`src/rtl/icache_direct_mapped_pkg.sv`:
```
// rtl/icache_direct_mapped_pkg.sv - shared field widths, FSM encodings and word select helper
package icache_direct_mapped_pkg;

    localparam int ADDR_W       = 32;
    localparam int OFFSET_W     = 4;
    localparam int BLOCK_ADDR_W = ADDR_W - OFFSET_W;
    localparam int BLOCK_W      = 128;
    localparam int WORD_W       = 32;
    localparam int WORD_SEL_LSB = 2;
    localparam int WORD_SEL_W   = 2;

    localparam logic [1:0] STATE_IDLE     = 2'd0;
    localparam logic [1:0] STATE_MEM_READ = 2'd1;
    localparam logic [1:0] STATE_UPDATE   = 2'd2;

    function automatic logic [WORD_W-1:0] select_word(
        input logic [BLOCK_W-1:0]    block,
        input logic [WORD_SEL_W-1:0] sel
    );
        return block[WORD_W*sel +: WORD_W];
    endfunction

endpackage

```
`src/rtl/icache_direct_mapped_line_array.sv`:
```
// rtl/icache_direct_mapped_line_array.sv - tag/valid/data storage, one comb read port, one write port
module icache_line_array
    import icache_direct_mapped_pkg::*;
#(
    parameter int INDEX_W = 3,
    parameter int TAG_W   = 28 - INDEX_W
) (
    input  logic               clock,
    input  logic               reset,
    input  logic [INDEX_W-1:0] rd_index,
    output logic               rd_valid,
    output logic [TAG_W-1:0]   rd_tag,
    output logic [BLOCK_W-1:0] rd_data,
    input  logic               wr_en,
    input  logic [INDEX_W-1:0] wr_index,
    input  logic [TAG_W-1:0]   wr_tag,
    input  logic [BLOCK_W-1:0] wr_data
);

    localparam int LINES = 1 << INDEX_W;

    logic [LINES-1:0]   valid_q, valid_d;
    logic [TAG_W-1:0]   tag_q  [LINES];
    logic [TAG_W-1:0]   tag_d  [LINES];
    logic [BLOCK_W-1:0] data_q [LINES];
    logic [BLOCK_W-1:0] data_d [LINES];

    always_comb begin
        valid_d = valid_q;
        tag_d   = tag_q;
        data_d  = data_q;
        if (wr_en) begin
            valid_d[wr_index] = 1'b1;
            tag_d[wr_index]   = wr_tag;
            data_d[wr_index]  = wr_data;
        end
    end

    // Only valid bits are reset; stale tag/data are harmless while their line is invalid.
    always_ff @(posedge clock or posedge reset) begin
        if (reset) begin
            valid_q <= '0;
        end else begin
            valid_q <= valid_d;
        end
    end

    always_ff @(posedge clock) begin
        tag_q  <= tag_d;
        data_q <= data_d;
    end

    assign rd_valid = valid_q[rd_index];
    assign rd_tag   = tag_q[rd_index];
    assign rd_data  = data_q[rd_index];

endmodule

```
`src/rtl/icache_direct_mapped.sv`:
```
// rtl/icache_direct_mapped.sv - direct-mapped read-only instruction cache with block refill FSM
module icache_direct_mapped
    import icache_direct_mapped_pkg::*;
#(
    parameter int INDEX_W = 3
) (
    input  logic                    clock,
    input  logic                    reset,
    input  logic                    cpu_read,
    input  logic [ADDR_W-1:0]       cpu_address,
    output logic [WORD_W-1:0]       cpu_instruction,
    output logic                    cpu_busywait,
    output logic                    mem_read,
    output logic [BLOCK_ADDR_W-1:0] mem_address,
    input  logic [BLOCK_W-1:0]      mem_readdata,
    input  logic                    mem_busywait
);

    localparam int TAG_W = BLOCK_ADDR_W - INDEX_W;

    logic [1:0]              state_q, state_d;
    logic [BLOCK_ADDR_W-1:0] miss_addr_q, miss_addr_d;
    logic                    seen_busy_q, seen_busy_d;

    logic [INDEX_W-1:0]    cpu_index;
    logic [TAG_W-1:0]      cpu_tag;
    logic [WORD_SEL_W-1:0] cpu_word;
    logic                  rd_valid;
    logic [TAG_W-1:0]      rd_tag;
    logic [BLOCK_W-1:0]    rd_data;
    logic                  wr_en;
    logic                  hit;
    logic                  unused_byte_offset;

    assign cpu_index          = cpu_address[OFFSET_W +: INDEX_W];
    assign cpu_tag            = cpu_address[ADDR_W-1 -: TAG_W];
    assign cpu_word           = cpu_address[WORD_SEL_LSB +: WORD_SEL_W];
    assign unused_byte_offset = &{1'b0, cpu_address[1:0]};

    icache_line_array #(
        .INDEX_W (INDEX_W),
        .TAG_W   (TAG_W)
    ) u_line_array (
        .clock    (clock),
        .reset    (reset),
        .rd_index (cpu_index),
        .rd_valid (rd_valid),
        .rd_tag   (rd_tag),
        .rd_data  (rd_data),
        .wr_en    (wr_en),
        .wr_index (miss_addr_q[INDEX_W-1:0]),
        .wr_tag   (miss_addr_q[BLOCK_ADDR_W-1:INDEX_W]),
        .wr_data  (mem_readdata)
    );

    assign hit             = cpu_read & rd_valid & (rd_tag == cpu_tag);
    assign cpu_instruction = hit ? select_word(rd_data, cpu_word) : '0;
    assign cpu_busywait    = (state_q != STATE_IDLE) | (cpu_read & ~hit);
    assign mem_read        = (state_q == STATE_MEM_READ);
    assign mem_address     = miss_addr_q;

    // Memory may hold busywait low for a cycle or two after mem_read rises, so
    // completion only counts once busy has actually been observed.
    always_comb begin
        state_d     = state_q;
        miss_addr_d = miss_addr_q;
        seen_busy_d = seen_busy_q;
        wr_en       = 1'b0;
        case (state_q)
            STATE_IDLE: begin
                if (cpu_read && !hit) begin
                    miss_addr_d = cpu_address[ADDR_W-1:OFFSET_W];
                    seen_busy_d = 1'b0;
                    state_d     = STATE_MEM_READ;
                end
            end
            STATE_MEM_READ: begin
                if (mem_busywait) begin
                    seen_busy_d = 1'b1;
                end else if (seen_busy_q) begin
                    wr_en   = 1'b1;
                    state_d = STATE_UPDATE;
                end
            end
            STATE_UPDATE: begin
                state_d = STATE_IDLE;
            end
            default: begin
                state_d = STATE_IDLE;
            end
        endcase
    end

    always_ff @(posedge clock or posedge reset) begin
        if (reset) begin
            state_q     <= STATE_IDLE;
            miss_addr_q <= '0;
            seen_busy_q <= 1'b0;
        end else begin
            state_q     <= state_d;
            miss_addr_q <= miss_addr_d;
            seen_busy_q <= seen_busy_d;
        end
    end

endmodule
```
`config.mk`:
```
export PLATFORM = ihp-sg13g2
export DESIGN_NAME = icache_direct_mapped
export DESIGN_NICKNAME = d
export VERILOG_FILES = /design/src/rtl/icache_direct_mapped_pkg.sv /design/src/rtl/icache_direct_mapped_line_array.sv /design/src/rtl/icache_direct_mapped.sv
export SDC_FILE = /design/constraint.sdc
export NUM_CORES = 1
export LEC_CHECK = 0
export BUFFER_PORTS_ARGS = -buffer_cell sg13g2_buf_2
export CAP_MARGIN = 20
export CORE_MARGIN = 20
export CORE_UTILIZATION = 40
export CTS_BUF_LIST = sg13g2_buf_4 sg13g2_buf_8
export CTS_CLUSTER_SIZE = 8
export DETAILED_ROUTE_END_ITERATION = 8
export SLEW_MARGIN = 5
export SYNTH_ARGS = -nofsm -noshare
export SYNTH_HDL_FRONTEND = slang
export SYNTH_SLANG_ARGS = --single-unit
export TNS_END_PERCENT = 1
```
`constraint.sdc`:
```
create_clock -name clock -period 2.3 [get_ports clock]
set_input_delay 0.23 -clock clock [delete_from_list [all_inputs] [get_ports clock]]
set_output_delay 0.23 -clock clock [all_outputs]
set_load 0.03 [all_outputs]
```
`ihp-sg13g2_excerpts/config.mk`:
```
# Some lines of ihp-sg13g2/config.mk
# The design's config.mk overrides what is set with ?=.
export DONT_USE_CELLS += \
sg13g2_lgcp_1 \
sg13g2_sighold \
sg13g2_slgcp_1 \
sg13g2_dfrbp_2
export MIN_ROUTING_LAYER    ?= Metal2
export MAX_ROUTING_LAYER    ?= Metal5
```
`ihp-sg13g2_excerpts/tech.lef`:
```
# Some lines of ihp-sg13g2/lef/sg13g2_tech.lef
LAYER Metal1
  TYPE ROUTING ;
  DIRECTION HORIZONTAL ;
  PITCH 0.42 ;
  WIDTH 0.16 ;
END Metal1
LAYER Metal2
  TYPE ROUTING ;
  DIRECTION VERTICAL ;
  PITCH 0.48 ;
  WIDTH 0.20 ;
END Metal2
LAYER Metal3
  TYPE ROUTING ;
  DIRECTION HORIZONTAL ;
  PITCH 0.42 ;
  WIDTH 0.20 ;
END Metal3
LAYER Metal4
  TYPE ROUTING ;
  DIRECTION VERTICAL ;
  PITCH 0.48 ;
  WIDTH 0.20 ;
END Metal4
LAYER Metal5
  TYPE ROUTING ;
  DIRECTION HORIZONTAL ;
  PITCH 0.42 ;
  WIDTH 0.20 ;
END Metal5
# Some lines of ihp-sg13g2/lef/sg13g2_stdcell.lef
SITE CoreSite
  CLASS CORE ;
  SIZE 0.48 BY 3.78 ;
END CoreSite
```
`ihp-sg13g2_excerpts/setRC.tcl`:
```
# Some lines of ihp-sg13g2/setRC.tcl
# Resistance in kohm and capacitance in pF, per um of wire. Final timing uses extracted values instead.
set_layer_rc -layer Metal2 -resistance 2.53519E-03 -capacitance 1.69121E-04
set_layer_rc -layer Metal3 -resistance 1.54329E-03 -capacitance 1.82832E-04
set_layer_rc -layer Metal4 -resistance 6.31424E-04 -capacitance 1.66454E-04
set_layer_rc -layer Metal5 -resistance 6.84051E-04 -capacitance 8.57431E-05
set_wire_rc -signal -resistance 2.07259E-03 -capacitance 1.73072E-04
set_wire_rc -clock -resistance 2.48603E-03 -capacitance 1.44812E-04
```
`ihp-sg13g2_excerpts/cells.lib`:
```
/* Excerpt of the cell library that the flow read, with its values unchanged. It holds, for a
   selection of cell families, the type with the most total area after synthesis of run 1. Some
   cells of the worst setup path after layout of run 1 are included. Delay tables are given for some
   arcs of that path. Other cells, attributes and tables are omitted. */
/* ihp-sg13g2/lib/sg13g2_stdcell_typ_1p20V_25C.lib */
library (sg13g2_stdcell_typ_1p20V_25C) {
  delay_model : table_lookup;
  capacitive_load_unit (1,pf);
  leakage_power_unit : "1pW";
  time_unit : "1ns";
  voltage_unit : "1V";
  input_threshold_pct_fall : 50;
  input_threshold_pct_rise : 50;
  nom_temperature : 25;
  nom_voltage : 1.2;
  output_threshold_pct_fall : 50;
  output_threshold_pct_rise : 50;
  slew_lower_threshold_pct_fall : 20;
  slew_lower_threshold_pct_rise : 20;
  slew_upper_threshold_pct_fall : 80;
  slew_upper_threshold_pct_rise : 80;
  operating_conditions (sg13g2_stdcell_typ_1p20V_25C) {
    process : 1;
    temperature : 25;
    voltage : 1.2;
  }
  lu_table_template (TIMING_DELAY_7x7ds1) {
    variable_1 : input_net_transition;
    variable_2 : total_output_net_capacitance;
  }
  cell (sg13g2_buf_1) {
    area : 7.2576;
    cell_leakage_power : 110.317;
    pin (X) {
      direction : "output";
      function : "A";
      max_capacitance : 0.3;
    }
    pin (A) {
      direction : "input";
      capacitance : 0.00226339;
    }
  }
  cell (sg13g2_dfrbpq_1) {
    area : 48.9888;
    cell_leakage_power : 510.516;
    pin (Q) {
      direction : "output";
      function : "IQ";
      max_capacitance : 0.3;
    }
    pin (CLK) {
      direction : "input";
      capacitance : 0.00276968;
    }
    pin (D) {
      direction : "input";
      capacitance : 0.00141962;
    }
    pin (RESET_B) {
      direction : "input";
      capacitance : 0.00508666;
    }
    ff (IQ,IQN) {
      clear : "RESET_B'";
      clocked_on : "CLK";
      next_state : "D";
    }
  }
  cell (sg13g2_dfrbpq_2) {
    area : 50.8032;
    pin (Q) {
      direction : "output";
      function : "IQ";
      max_capacitance : 0.6;
      timing () {
        related_pin : "CLK";
        timing_sense : non_unate;
        timing_type : rising_edge;
        cell_fall (TIMING_DELAY_7x7ds1) {
          index_1 ("0.0186, 0.0966, 0.174, 0.3294, 0.6408, 1.263, 2.5074");
          index_2 ("0.001, 0.0468, 0.078, 0.1296, 0.216, 0.36, 0.6");
          values ( \
            "0.166796, 0.229169, 0.264228, 0.321604, 0.417295, 0.576601, 0.841756", \
            "0.204373, 0.266674, 0.301771, 0.359087, 0.454836, 0.614001, 0.879566", \
            "0.229688, 0.291984, 0.327085, 0.384473, 0.480137, 0.639458, 0.904642", \
            "0.266348, 0.328652, 0.363775, 0.42114, 0.516847, 0.676008, 0.941281", \
            "0.317347, 0.379652, 0.414753, 0.472102, 0.567793, 0.727, 0.992259", \
            "0.386113, 0.448498, 0.483598, 0.540978, 0.636648, 0.795895, 1.06114", \
            "0.47277, 0.535037, 0.570129, 0.627507, 0.723248, 0.882508, 1.14765" \
          );
        }
      }
    }
    pin (CLK) {
      direction : "input";
      capacitance : 0.00277906;
    }
    pin (D) {
      direction : "input";
      capacitance : 0.00142328;
    }
    pin (RESET_B) {
      direction : "input";
      capacitance : 0.00513072;
    }
    ff (IQ,IQN) {
      clear : "RESET_B'";
      clocked_on : "CLK";
      next_state : "D";
    }
  }
  cell (sg13g2_mux2_1) {
    area : 18.144;
    cell_leakage_power : 246.339;
    pin (X) {
      direction : "output";
      function : "(!S*A0)+(S*A1)";
      max_capacitance : 0.3;
      timing () {
        related_pin : "A1";
        timing_sense : positive_unate;
        timing_type : combinational;
        cell_fall (TIMING_DELAY_7x7ds1) {
          index_1 ("0.0186, 0.0966, 0.174, 0.3294, 0.6408, 1.263, 2.5074");
          index_2 ("0.001, 0.0234, 0.039, 0.0648, 0.108, 0.18, 0.3");
          values ( \
            "0.0969935, 0.171768, 0.209285, 0.267736, 0.364094, 0.52397, 0.790293", \
            "0.128675, 0.204437, 0.242149, 0.300674, 0.397011, 0.557194, 0.823168", \
            "0.152699, 0.230586, 0.268573, 0.327502, 0.423945, 0.58401, 0.850178", \
            "0.188545, 0.271794, 0.310339, 0.370033, 0.467021, 0.627078, 0.893433", \
            "0.239042, 0.332715, 0.372456, 0.432614, 0.529993, 0.690466, 0.957403", \
            "0.306832, 0.41617, 0.459313, 0.521213, 0.618894, 0.779639, 1.04617", \
            "0.400154, 0.532625, 0.581955, 0.649399, 0.748703, 0.910653, 1.17651" \
          );
        }
      }
    }
    pin (A0) {
      direction : "input";
      capacitance : 0.00278055;
    }
    pin (A1) {
      direction : "input";
      capacitance : 0.00288461;
    }
    pin (S) {
      direction : "input";
      capacitance : 0.00505031;
    }
  }
  cell (sg13g2_nand2_2) {
    area : 10.8864;
    pin (Y) {
      direction : "output";
      function : "!(A*B)";
      max_capacitance : 0.6;
      timing () {
        related_pin : "A";
        timing_sense : negative_unate;
        timing_type : combinational;
        cell_fall (TIMING_DELAY_7x7ds1) {
          index_1 ("0.0186, 0.0966, 0.174, 0.3294, 0.6408, 1.263, 2.5074");
          index_2 ("0.001, 0.0468, 0.078, 0.1296, 0.216, 0.36, 0.6");
          values ( \
            "0.027759, 0.128487, 0.194985, 0.3049, 0.488909, 0.795165, 1.30555", \
            "0.0486642, 0.169885, 0.237191, 0.347275, 0.531201, 0.837848, 1.34838", \
            "0.0604594, 0.205843, 0.277278, 0.388975, 0.572965, 0.879277, 1.39052", \
            "0.0763355, 0.262417, 0.345925, 0.467489, 0.655471, 0.962134, 1.4726", \
            "0.099341, 0.346731, 0.452737, 0.598365, 0.809961, 1.12933, 1.64114", \
            "0.131764, 0.467953, 0.607116, 0.796369, 1.05556, 1.42464, 1.97195", \
            "0.178595, 0.631576, 0.82412, 1.07624, 1.41814, 1.88283, 2.53313" \
          );
        }
      }
    }
    pin (A) {
      direction : "input";
      capacitance : 0.00559162;
    }
    pin (B) {
      direction : "input";
      capacitance : 0.00571313;
    }
  }
  cell (sg13g2_xnor2_1) {
    area : 14.5152;
    cell_leakage_power : 194.767;
    pin (Y) {
      direction : "output";
      function : "!(A^B)";
      max_capacitance : 0.3;
    }
    pin (A) {
      direction : "input";
      capacitance : 0.00562179;
    }
    pin (B) {
      direction : "input";
      capacitance : 0.00508831;
    }
  }
}
```
Use of the excerpt's cells after synthesis of run 1.
Cells by type: dfrbpq_1 (count 1263, area of all instances 61872.9 um^2); mux2_1 (count 1278, area of all instances 23188.0 um^2); buf_1 (count 186, area of all instances 1349.9 um^2); xnor2_1 (count 25, area of all instances 362.9 um^2); other types (21) (count 730, area of all instances 18316.4 um^2); total (count 3482, area of all instances 105090.0 um^2).

Cell delays on the worst setup path of the routed design of run 1. Extracted parasitics: loads include the wires, and delays are computed at the effective capacitance, not at the whole load.

Path kind: reg2out. Clock arrival at the launching flip-flop: 0.5041 ns.

Arc by arc: dfrbpq_2 (arc CLK->Q, edges rise->fall, input wire delay 0.0000 ns, input transition 0.0330 ns, output load 0.0092 pF, cell delay 0.1848 ns); mux4_1 (arc A2->X, edges fall->fall, input wire delay 0.0001 ns, input transition 0.0280 ns, output load 0.0038 pF, cell delay 0.1837 ns); mux2_1 (arc A1->X, edges fall->fall, input wire delay 0.0000 ns, input transition 0.0406 ns, output load 0.0114 pF, cell delay 0.1405 ns); xnor2_1 (arc B->Y, edges fall->rise, input wire delay 0.0003 ns, input transition 0.0581 ns, output load 0.0037 pF, cell delay 0.0779 ns); buf_2 (arc A->X, edges rise->rise, input wire delay 0.0000 ns, input transition 0.0662 ns, output load 0.0268 pF, cell delay 0.1182 ns); nand4_1 (arc B->Y, edges rise->fall, input wire delay 0.0010 ns, input transition 0.0649 ns, output load 0.0045 pF, cell delay 0.1146 ns); buf_4 (arc A->X, edges fall->fall, input wire delay 0.0000 ns, input transition 0.0943 ns, output load 0.0186 pF, cell delay 0.1110 ns); nor4_2 (arc B->Y, edges fall->rise, input wire delay 0.0005 ns, input transition 0.0307 ns, output load 0.0110 pF, cell delay 0.1704 ns); nand2_2 (arc A->Y, edges rise->fall, input wire delay 0.0001 ns, input transition 0.1556 ns, output load 0.0266 pF, cell delay 0.1353 ns); buf_8 (arc A->X, edges fall->fall, input wire delay 0.0008 ns, input transition 0.1110 ns, output load 0.0401 pF, cell delay 0.1181 ns); buf_8 (arc A->X, edges fall->fall, input wire delay 0.0021 ns, input transition 0.0327 ns, output load 0.0535 pF, cell delay 0.0868 ns); buf_8 (arc A->X, edges fall->fall, input wire delay 0.0038 ns, input transition 0.0355 ns, output load 0.0297 pF, cell delay 0.0812 ns); nor2_1 (arc A->Y, edges fall->rise, input wire delay 0.0002 ns, input transition 0.0265 ns, output load 0.0058 pF, cell delay 0.0723 ns); buf_2 (arc A->X, edges rise->rise, input wire delay 0.0000 ns, input transition 0.0665 ns, output load 0.0374 pF, cell delay 0.1347 ns).

Data arrival time: 2.2439 ns. Data required time: 2.0700 ns. Path slack: -0.1739 ns.

==> results by group, run 1 <==
Timing
  – Max-fanout violation count: 1
  – Final slew viol count: 0
  – TNS Setup: -7735 ps
  – Setup violators final: 63
  – Relative slew slack: 0.7871
  – Setup slack after layout: -173.9 ps
  – Slew @ Worst Pin: around 530 ps
  – Fmax: 404.2 MHz
  – Clock skew: between 20 and 25 ps
  – Min cycle time layout: 2474 ps
  – Final hold viol count: 0
  – Final Cycle Share: 1.076
  – RSZ-0062 raised after global routing: true

Synthesis
  – Seq cells post-synth: ~1300
  – Sequential share of the synthesized area: 0.5888
  – Avg Cell Area, Syn: slightly above 30 um2
  – Synth cell types: 25
  – Cells taking the most area after synthesis: dfrbpq_1 59%, mux2_1 22%, mux4_1 13%
  – Top FF cell, synth: dfrbpq_1
  – Synthesized area: 105100 um2
  – Synth Warn #: 1
  – Yosys top cell area share: 0.5888
  – Biggest area consumer among synthesized cells: dfrbpq_1
  – Gate Count Post-Synth: around 3500

Clock network
  – Clock-pin slew on the worst setup and hold paths: ~30 ps
  – H-tree depth: 5
  – CTS tree: built
  – CTS Buf Count: roughly 210
  – Clk root buf: buf_8
  – Max Root-Sink Buffers: 4
  – Skew-Pair Late Insertion Delay: 500 ps
  – CTS sink cnt: approximately 1300

Worst setup path
  – Critical path launch point type: flip-flop
  – CP Capture Type: output port
  – Critical-path maximum fanout: 7
  – CP Class: flip-flop to output port
  – Critical path arrival: around 2200 ps
  – Critical path required time: just over 2000 ps
  – Worst Setup SP: u_line_array.tag_q[121]
  – Worst Reg2Reg Path Length in Cells: 21
  – Reg2reg setup slack: -130 ps
  – FF-to-FF Start: u_line_array.tag_q[121]

Run status
  – Failing checks: max-fanout violations, negative setup slack
  – Status: finished with violations

Global routing
  – Vias in the first global route: 36010
  – Antenna violations before repair: 4
  – Gr usage total: 0.08150
  – First-pass GRT wire length: about 290 mm
  – Total grt overflow: 0
  – Largest net degree at the start of global routing: 17

Floorplan
  – Tap Cells: 0
  – Top Ports: roughly 230
  – Starting Density: 0.4051
  – Die W: approximately 550 um
  – Die Y: between 500 and 600 um
  – # rows: 134
  – Core area: 259400 um2
  – Die area: ~310000 um2

Power
  – PD cells: ~580 nW/um2
  – Total power draw: ~72000 uW
  – Pleak: between 9 and 10 uW
  – Peak supply drop: 9.645 mV

Drt
  – Wire length per cell: 36.14 um
  – Drt pass-1 iters: 4
  – DR iter-0 viols: 1077
  – Post-Route WL: around 190 mm
  – Via count: roughly 32000
  – Vias per cell: slightly below 6
  – Number of remaining DRC errors: 0
  – Antenna Nets Post-Route: 0

Place
  – Placer Congestion: 0.4780
  – Pre-CTS WS: -224.7 ps
  – Post-place instance area: ~120000 um2
  – IO buf count: between 200 and 250
  – HPWL Detailed: between 100 and 150 mm

Layout
  – Share of layout cells above drive strength 1: 0.1264
  – Final nets: 5550
  – Design Area, Final: between 100000 and 150000 um2
  – P&R area growth vs syn: 18.49%
  – Layout Utilization: 0.4800
  – Fill cells: approximately 14000

Worst hold path
  – Hold Path Cell Cnt: 2
  – Hold Startpoint: mem_readdata[110]
  – Hold crit path type: input port to flip-flop

Flow run
  – Max_cap viols: 0
metal layers:
metal | GRT usage | routed length, um
Metal3 | 0.1501 | 97550
Metal2 | 0.1774 | 95880
Metal5 | 0 | 64
Metal4 | 0.0003241 | 1295
synth_stat cells, types with 2 or more instances:
cell type,number
mux2_1,1278
nor2b_1,32
or2_1,6
nand2b_1,6
a21oi_1,33
nor3_1,4
buf_16,8
nand4_1,6
xnor2_1,25
buf_4,77
buf_1,186
nand3_1,5
a21o_1,2
nor2_1,34
buf_8,15
dfrbpq_1,1263
buf_2,118
inv_1,5
mux4_1,372
nor3_2,2
layout make-up:
| type | count | area [um2] | share of cell area |
|---|---|---|---|
| flip-flops and latches | 1263 | 61880 | 0.4969 |
| tie cells | 1224 | 8883 | 0.07134 |
| clock inverters | 4 | 30.84 | 0.0002477 |
| diodes | 1 | 5.443 | 0.00004371 |
| clock buffers | 209 | 4930 | 0.03959 |
| multi-input cells | 1809 | 38990 | 0.3131 |
| inverters | 5 | 27.22 | 0.0002186 |
| repair buffers | 875 | 9780 | 0.07854 |
layout by cell type (no fill, tap or decap), types with 25 or more instances in the layout:
cell	synthesis	final
mux2_1	1278	1278
buf_2	118	342
tiehi	1	1224
buf_8	15	262
buf_1	186	276
dlygate4sd3_1	0	153
nor2b_1	32	32
mux4_1	372	372
a21oi_1	33	33
xnor2_1	25	25
dfrbpq_1	1263	1261
buf_4	77	45
metrics by stage:
step	hold WS, ps	cells
after global routing	4.817	5389
after floorplan	261.9	4705
after CTS	1.466	5393
final	72.53	5390
after detailed placement	277.9	5011
after global placement	272.4	5011
worst max-delay path: stages (launching register included):
cell      delay, ps
dfrbpq_2        180
mux4_1          180
mux2_1          140
xnor2_1          80
buf_2           120
nand4_1         110
buf_4           110
nor4_2          170
nand2_2         140
buf_8           120
buf_8            90
buf_8            80
nor2_1           70
buf_2           130
worst paths after layout:
check / to
setup / recovery: cpu_instruction[3]
hold / removal: u_line_array.data_q[878]
setup reg to reg: mem_address[22]
hold reg to reg: u_line_array.valid_q[5]
max in group asynchronous: mem_address[7]
min in group asynchronous: mem_address[1]
power by group:
group | switching (uW) | internal (uW) | total, uW
logic | 4410 | 8720 | 13100
registers | 3380 | 43500 | 46900
clock network | 5600 | 6720 | 12300
flip-flops by register name (all words and copies together), names as in the netlist:
register              flops
mem_address              28
seen_busy_q               1
state_q                   2
u_line_array.data_q    1024
u_line_array.tag_q      200
u_line_array.valid_q      8
logic make-up (layout without fill, tap and decap cells):
group | Yosys count | count (layout) | synth area share
AO/OA/AOI/OAI | 36 | 36 | 0.003229
XOR/XNOR | 25 | 25 | 0.003453
buffers and inverters | 409 | 1093 | 0.04075
flip-flops | 1263 | 1263 | 0.5888
multiplexers | 1650 | 1650 | 0.3555
other | 1 | 1225 | 0.00006906
AND/OR/NAND/NOR | 98 | 98 | 0.008218
timing repair:
action	CTS	global route
setup endpoints to repair	33	63
setup buffers	16	1
pin swaps	15	5
gates resized for setup	55	8
hold endpoints to repair	1044	0
hold buffers	153	0
cloned	0	0
Note: power is estimated with default switching activity, not from simulation.
==> inputs of run 2 (changes only) <==
Settings changed: ABC_AREA set to 1.
==> results by group, run 2 <==
Run status
  – Status: finished with violations
  – Failing checks: max-fanout violations, negative setup slack

Worst hold path
  – Hold EP: u_line_array.data_q[1011]
  – Hold Startpoint: mem_readdata[115]
  – Hold crit path type: input port to flip-flop
  – Hold Path Cell Cnt: 3 (+1)

Timing
  – Final hold viol count: 0 (unchanged)
  – Min cycle time layout: 2317 ps (-157.4 ps)
  – Final Cycle Share: 1.007 (-0.06842)
  – Max-fanout violation count: 1 (unchanged)
  – Setup violators final: 10 (-84%)
  – RSZ-0062 raised after global routing: true
  – Fmax: 431.7 MHz (+6.8%)
  – Slew @ Worst Pin: 387.8 ps (-146.1 ps)
  – Clock skew: 23.09 ps (+0.4874 ps)
  – Relative slew slack: 0.8453 (+0.05826)
  – Final slew viol count: 0 (unchanged)
  – Min Hold Slack: 101.9 ps (+29.41 ps)
  – TNS Setup: -134.4 ps (+7601 ps)
  – Setup slack after layout: -16.57 ps (+157.4 ps)

Worst setup path
  – Critical path required time: 2670 ps (+600 ps)
  – Critical path arrival: 2690 ps (+450 ps)
  – Crit-path max cell delay: 170 ps (about the same)
  – CP Class: input port to flip-flop
  – FF-to-FF Start: u_line_array.tag_q[127]
  – Critical R2R Capture: mem_address[4]
  – Worst Reg2Reg Path Length in Cells: 28 (+33%)
  – CP Capture Type: flip-flop
  – Crit-path most repeated cell: buf_1
  – Critical-path top delay cell: buf_1
  – Reg2reg setup slack: 40 ps (+170 ps)
  – Critical-path maximum fanout: 8 (+1)
  – Critical path launch point type: input port

Clock network
  – Max Root-Sink Buffers: 4 (unchanged)
  – CTS tree: built
  – H-tree depth: 5 (unchanged)
  – CTS Buf Count: 208 (unchanged)
  – CTS sink cnt: 1263 (unchanged)
  – Skew-Pair Late Insertion Delay: 500 ps (about the same)
  – Clock-pin slew on the worst setup and hold paths: 30 ps (about the same)
  – Clk root buf: buf_8

Drt
  – DR iter-0 viols: 2763 (+160%)
  – Antenna Nets Post-Route: 0 (unchanged)
  – Via count: 53780 (+70%)
  – Wire length per cell: 28.08 um (-22%)
  – Vias per cell: 5.778 (-1.5%)
  – Drt pass-1 iters: 5 (+1)
  – Number of remaining DRC errors: 0 (unchanged)
  – Post-Route WL: 261.3 mm (+34%)

Synthesis
  – Top FF cell, synth: dfrbpq_1
  – Synth cell types: 31 (+24%)
  – Avg Cell Area, Syn: 15.93 um2 (-47%)
  – Synthesized area: 111400 um2 (+6.0%)
  – Post-synthesis compound-gate area fraction: 0.1870 (+0.1838)
  – Cells taking the most area after synthesis: dfrbpq_1 56%, o21ai_1 13%, nand2_1 9.4%
  – Post-synthesis mux area share: 0.002931 (-0.3526)
  – Post-synth top cells: 1555 x o21ai_1, 1450 x nand2_1, 1263 x dfrbpq_1
  – Post-synthesis simple-gate area fraction: 0.1770 (+0.1688)
  – Gate Count Post-Synth: 6998 (+100%)
  – Yosys top cell area share: 0.5552 (-0.03356)
  – Seq cells post-synth: 1263 (unchanged)
  – Synth Warn #: 1 (unchanged)
  – Most frequent cell after synthesis: o21ai_1
  – Area share of xor/xnor cells in the synthesized design: 0.0002605 (-0.003193)
  – Largest family of logic cells by synthesized area: compound AO/OA/AOI/OAI gates
  – Biggest area consumer among synthesized cells: dfrbpq_1
  – Sequential share of the synthesized area: 0.5552 (-0.03356)

Power
  – Comb pwr share: 0.175 (-0.006)
  – Pleak: 9.454 uW (+1.5%)
  – Peak supply drop: 27.83 mV (+190%)
  – PD cells: 509.0 nW/um2 (-12%)
  – Clock share of power: 0.180 (+0.010)
  – Switching share of power: 0.2251 (+0.04006)
  – Psw: 15500 uW (+16%)
  – Internal: 53370 uW (-9.5%)
  – Seq pwr share: 0.644 (-0.004)

Place
  – Placer Congestion: 0.4893 (+2.4%)
  – HPWL Detailed: 201.9 mm (+38%)
  – Post-place instance area: 127800 um2 (+9.7%)
  – Cell total after placement: 8978 (+79%)
  – IO buf count: 223 (unchanged)

Floorplan
  – Die area: 322400 um2 (+5.6%)
  – Tap Cells: 0 (unchanged)
  – Die W: 567.8 um (+2.8%)
  – Top Ports: 226 (unchanged)
  – # rows: 138 (+3.0%)
  – Starting Density: 0.4050 (about the same)
  – Die Y: 567.8 um (+2.8%)
  – Core area: 275200 um2 (+6.1%)

Global routing
  – Antenna violations before repair: 1 (-3)
  – Largest net degree at the start of global routing: 17 (unchanged)
  – Vias in the first global route: 53760 (+49%)
  – First-pass GRT wire length: 389.0 mm (+35%)
  – Total grt overflow: 0 (unchanged)
  – Gr usage total: 0.1017 (+0.02023)

Layout
  – P&R area growth vs syn: 21.44%
  – Layout Utilization: 0.4918 (+0.01184)
  – Max reg flops: 1024 (unchanged)
  – Fill cells: 16020 (+16%)
  – Post-route non-filler standard cell count: 9307 (+73%)
  – Design Area, Final: 135300 um2 (+8.7%)
  – Most common cell after layout, fill and taps aside: o21ai_1
  – Final nets: 9469 (+71%)
  – Sequential Area: 61880 um2 (about the same)
  – Most frequent cells in the layout: 1555 x o21ai_1, 1447 x nand2_1, 1260 x dfrbpq_1, 1224 x tiehi, 717 x buf_1
  – Share of layout cells above drive strength 1: 0.1123 (-0.01409)
  – ANT cells: 0 (-1)
  – Biggest register: u_line_array.data_q
  – Area taken by multi-input logic gates: 41070 um2 (+5.3%)

Flow run
  – Max_cap viols: 0 (unchanged)
[run 2: per-stage QoR]
stage                     power, uW  setup slack [ps]
after floorplan               52040             596.9
after global placement        55820            -245.1
after detailed placement      56440            -518.6
after CTS                     68870            -97.45
after global routing          71890            -253.6
final                         68890            -16.57
[run 2: logic make-up after synthesis]
kind of cell | count (synthesis)
AOI/OAI and AO/OA | 2228
xor gates and xnor gates | 2
buffers and inverters | 1060
DFF | 1263
muxes | 18
other | 1
and+or+nand+nor | 2426
[run 2: how the worst max path moves through the flow]
stage                     slack, ps  cells past startpoint                     from             endpoint
final                           -20                     32           cpu_address[6]       mem_address[4]
after global routing           -250                     17   u_line_array.tag_q[79]  cpu_instruction[28]
after CTS                      -100                     16  u_line_array.tag_q[127]  cpu_instruction[15]
after detailed placement       -520                     15           cpu_address[6]  cpu_instruction[30]
after global placement         -250                     14           cpu_address[6]  cpu_instruction[30]
after floorplan                 600                     18           cpu_address[6]  cpu_instruction[15]
[run 2: what timing repair did]
action,4_1_cts,5_1_grt
cloned,0,0
setup buffers,19,2
endpoints found under the hold margin,345,86
pin swaps,9,22
setup endpoints to repair,33,45
gates resized for setup,112,14
hold buffers,80,18
[run 2: per-layer routing]
metal | global-route usage | vias to the layer above | wire length, um
Metal3 | 0.1682 | 1186 | 117000
Metal1 | - | 27700 | -
Metal5 | 0 | - | 47
Metal2 | 0.2440 | 24880 | 136100
Metal4 | 0.001300 | 10 | 8168
[run 2: layout make-up]
class                   count  share of cell area
multi-input cells        4674              0.3035
clock inverters             3           0.0001877
clock buffers             209             0.03642
flip-flops and latches   1263              0.4572
inverters                 482             0.01964
repair buffers           1452              0.1174
tie cells                1224             0.06564
[run 2: worst max-delay path: cells and delay by family]
family	cells	cell delay [ps]
AND/OR/NAND/NOR	13	860
buffers and inverters	19	1580
[run 2: power groups by stage]
stage                     clock network [uW]  logic (uW)  registers (uW)
final                                  12400       12100           44400
after CTS                              12500       12000           44400
after detailed placement                   0       11800           44700
after global routing                   13400       13600           44900
after global placement                     0       11400           44500
after floorplan                            0        8220           43800
==> inputs of run 3 (changes only) <==
Settings changed: BUFFER_PORTS_ARGS -buffer_cell sg13g2_buf_2 to not set, DONT_BUFFER_PORTS set to 1.
==> results by group, run 3 (same netlist as run 2, synthesis figures left out) <==
Run status
  – Status: finished with violations
  – Failing checks: negative hold slack, max-fanout violations, negative setup slack

Clock network
  – Max Root-Sink Buffers: 4 (unchanged)
  – Clk root buf: buf_8
  – CTS tree: built
  – H-tree depth: 5 (unchanged)
  – CTS sink cnt: 1263 (unchanged)
  – CTS Buf Count: 208 (unchanged)
  – Clock-pin slew on the worst setup and hold paths: 30 ps (about the same)
  – Skew-Pair Late Insertion Delay: 500 ps (about the same)

Floorplan
  – Top Ports: 226 (unchanged)
  – Die Y: 567.8 um (unchanged)
  – Tap Cells: 0 (unchanged)
  – Die W: 567.8 um (unchanged)
  – Starting Density: 0.4050 (unchanged)
  – Core area: 275200 um2 (unchanged)
  – Die area: 322400 um2 (unchanged)
  – # rows: 138 (unchanged)

Global routing
  – GRT Metal3 Usage: 0.1644 (-0.003846)
  – Metal2 Use GR: 0.2410 (-0.002995)
  – Total grt overflow: 0 (unchanged)
  – Layer with the highest usage: Metal2
  – Largest net degree at the start of global routing: 450 (+433)
  – Gr usage total: 0.09999 (-0.001735)
  – Antenna violations before repair: 8 (+7)
  – Vias in the first global route: 52420 (-2.5%)
  – GRT Metal4 Usage: 0.001313 (+0.00001275)
  – First-pass GRT wire length: 383.1 mm (-1.5%)

Power
  – Total power draw: 68540 uW (-0.51%)
  – Peak supply drop: 21.53 mV (-23%)
  – Pleak: 9.565 uW (+1.2%)
  – PD cells: 514.7 nW/um2 (+1.1%)

Layout
  – Biggest register: u_line_array.data_q
  – Share of layout cells above drive strength 1: 0.09058 (-0.02170)
  – Most frequent cells in the layout: 1555 x o21ai_1, 1447 x nand2_1, 1263 x dfrbpq_1, 1224 x tiehi, 643 x buf_1
  – Layout Utilization: 0.4839 (-0.007965)
  – Design Area, Final: 133200 um2 (-1.6%)
  – Max reg flops: 1024 (unchanged)
  – Final nets: 9203 (-2.8%)
  – ANT cells: 0 (unchanged)
  – P&R area growth vs syn: 19.48%
  – Most common cell after layout, fill and taps aside: o21ai_1

Timing
  – Clock skew: 17.32 ps (-5.774 ps)
  – Final slew viol count: 0 (unchanged)
  – Slew @ Worst Pin: 565.9 ps (+178.1 ps)
  – Setup violators final: 29 (+19)
  – Min Hold Slack: -22.32 ps (-124.3 ps)
  – Min cycle time layout: 2547 ps (+230.7 ps)
  – Max-fanout violation count: 3 (+2)
  – Fmax: 392.6 MHz (-9.1%)
  – Final Cycle Share: 1.108 (+0.1003)
  – TNS Setup: -2493 ps (-2359 ps)
  – Final hold viol count: 1 (+1)
  – Setup slack after layout: -247.3 ps (-230.7 ps)
  – RSZ-0062 raised after global routing: true
  – Relative slew slack: 0.7743 (-0.07101)

Worst setup path
  – Critical R2R Capture: u_line_array.data_q[678]
  – CP Capture Type: output port
  – Critical-path maximum fanout: 20 (+12)
  – Worst Reg2Reg Path Length in Cells: 9 (-68%)
  – Critical path required time: 2070 ps (-600 ps)
  – Critical path launch point type: input port
  – Critical path arrival: 2320 ps (-370 ps)
  – Worst Setup SP: cpu_address[5]
  – CP Class: input port to output port
  – Reg2reg setup slack: 270 ps (+230 ps)
  – FF-to-FF Start: seen_busy_q
  – Worst setup path endpoint: cpu_instruction[13]

Place
  – Placer Congestion: 0.4936 (+0.88%)
  – Post-place instance area: 124400 um2 (-2.7%)
  – HPWL Detailed: 187.0 mm (-7.4%)
  – IO buf count: 0 (-100%)

Drt
  – Drt pass-1 iters: 5 (unchanged)
  – Post-Route WL: 262.3 mm (+0.37%)
  – DR iter-0 viols: 2973 (+7.6%)
  – Vias per cell: 5.891 (+2.0%)
  – Wire length per cell: 29.01 um (+3.3%)
  – Via count: 53270 (-0.95%)
  – Number of remaining DRC errors: 0 (unchanged)
  – Antenna Nets Post-Route: 0 (unchanged)

Worst hold path
  – Hold crit path type: input port to flip-flop
  – Hold Path Cell Cnt: 2 (-1)

Flow run
  – Max_cap viols: 0 (unchanged)
run 3: cell count changes in the layout (fill, tap and decap cells not counted), moves of 3 or more:
cell           previous run  this run
a21oi_2                  10        42
dfrbpq_2                  3         0
buf_8                   352       324
buf_2                   363       160
nor2_1                   45        49
dlygate4sd3_1            98       157
nor2_2                   51        47
a21oi_1                 495       463
buf_4                   114        95
dfrbpq_1               1260      1263
buf_1                   717       643
run 3: cell type report:
type | instances | area (um2)
Clock buffer | 210 | 4953
Clock inverter | 3 | 21.77
Fill cell | 16130 | 142000
Inverter | 482 | 2667
Multi-Input combinational cell | 4674 | 41230
Sequential cell | 1263 | 61870
Tie cell | 1224 | 8883
Timing Repair Buffer | 1186 | 13520
run 3: worst min-delay path by stage:
stage                            start                  endpoint  slack (ps)
2_1_floorplan  u_line_array.valid_q[7]   u_line_array.valid_q[7]         260
3_3_place_gp   u_line_array.valid_q[3]   u_line_array.valid_q[3]         270
3_5_place_dp   u_line_array.valid_q[6]   u_line_array.valid_q[6]         280
4_1_cts              mem_readdata[101]  u_line_array.data_q[101]          20
5_1_grt              mem_readdata[101]  u_line_array.data_q[997]           7
6_report                cpu_address[4]            mem_address[0]         -20
run 3: layer usage:
metal,routed length (um),part of all wire
Metal2,135200,0.52
Metal3,117600,0.45
Metal4,9448,0.036
Metal5,74,0.00028
run 3: power by group:
part | switching [uW] | internal, uW | total, uW
Combinational | 6440 | 4990 | 11400
Sequential | 3160 | 41500 | 44600
Clock | 5720 | 6750 | 12500
Total | 15300 | 53200 | 68500
run 3: timing repair:
item | CTS | global route
gates resized for setup | 95 | 34
hold buffers | 157 | 0
setup endpoints to repair | 51 | 81
pin swaps | 24 | 13
cloned | 0 | 1
setup buffers | 7 | 0
hold endpoints to repair | 1023 | 0
run 3: critical path: stages:
cell     delay (ps)
buf_16           70
buf_1           120
buf_4           140
inv_2            40
buf_4           130
buf_8           120
buf_8            90
buf_4           130
buf_4           140
buf_2           100
a21o_1           70
a21oi_1          40
o21ai_1         110
nand3_1         130
buf_4           120
a21oi_1          70
buf_2           140
a21oi_1          90
nor2_2          110
buf_8           100
run 3: through the flow:
step	cells	setup WS, ps
global placement	8596	-837.3
floorplan	8221	596.9
CTS	8979	-591.5
finish	9042	-247.3
detailed placement	8602	-952.8
global route	9042	-661.6
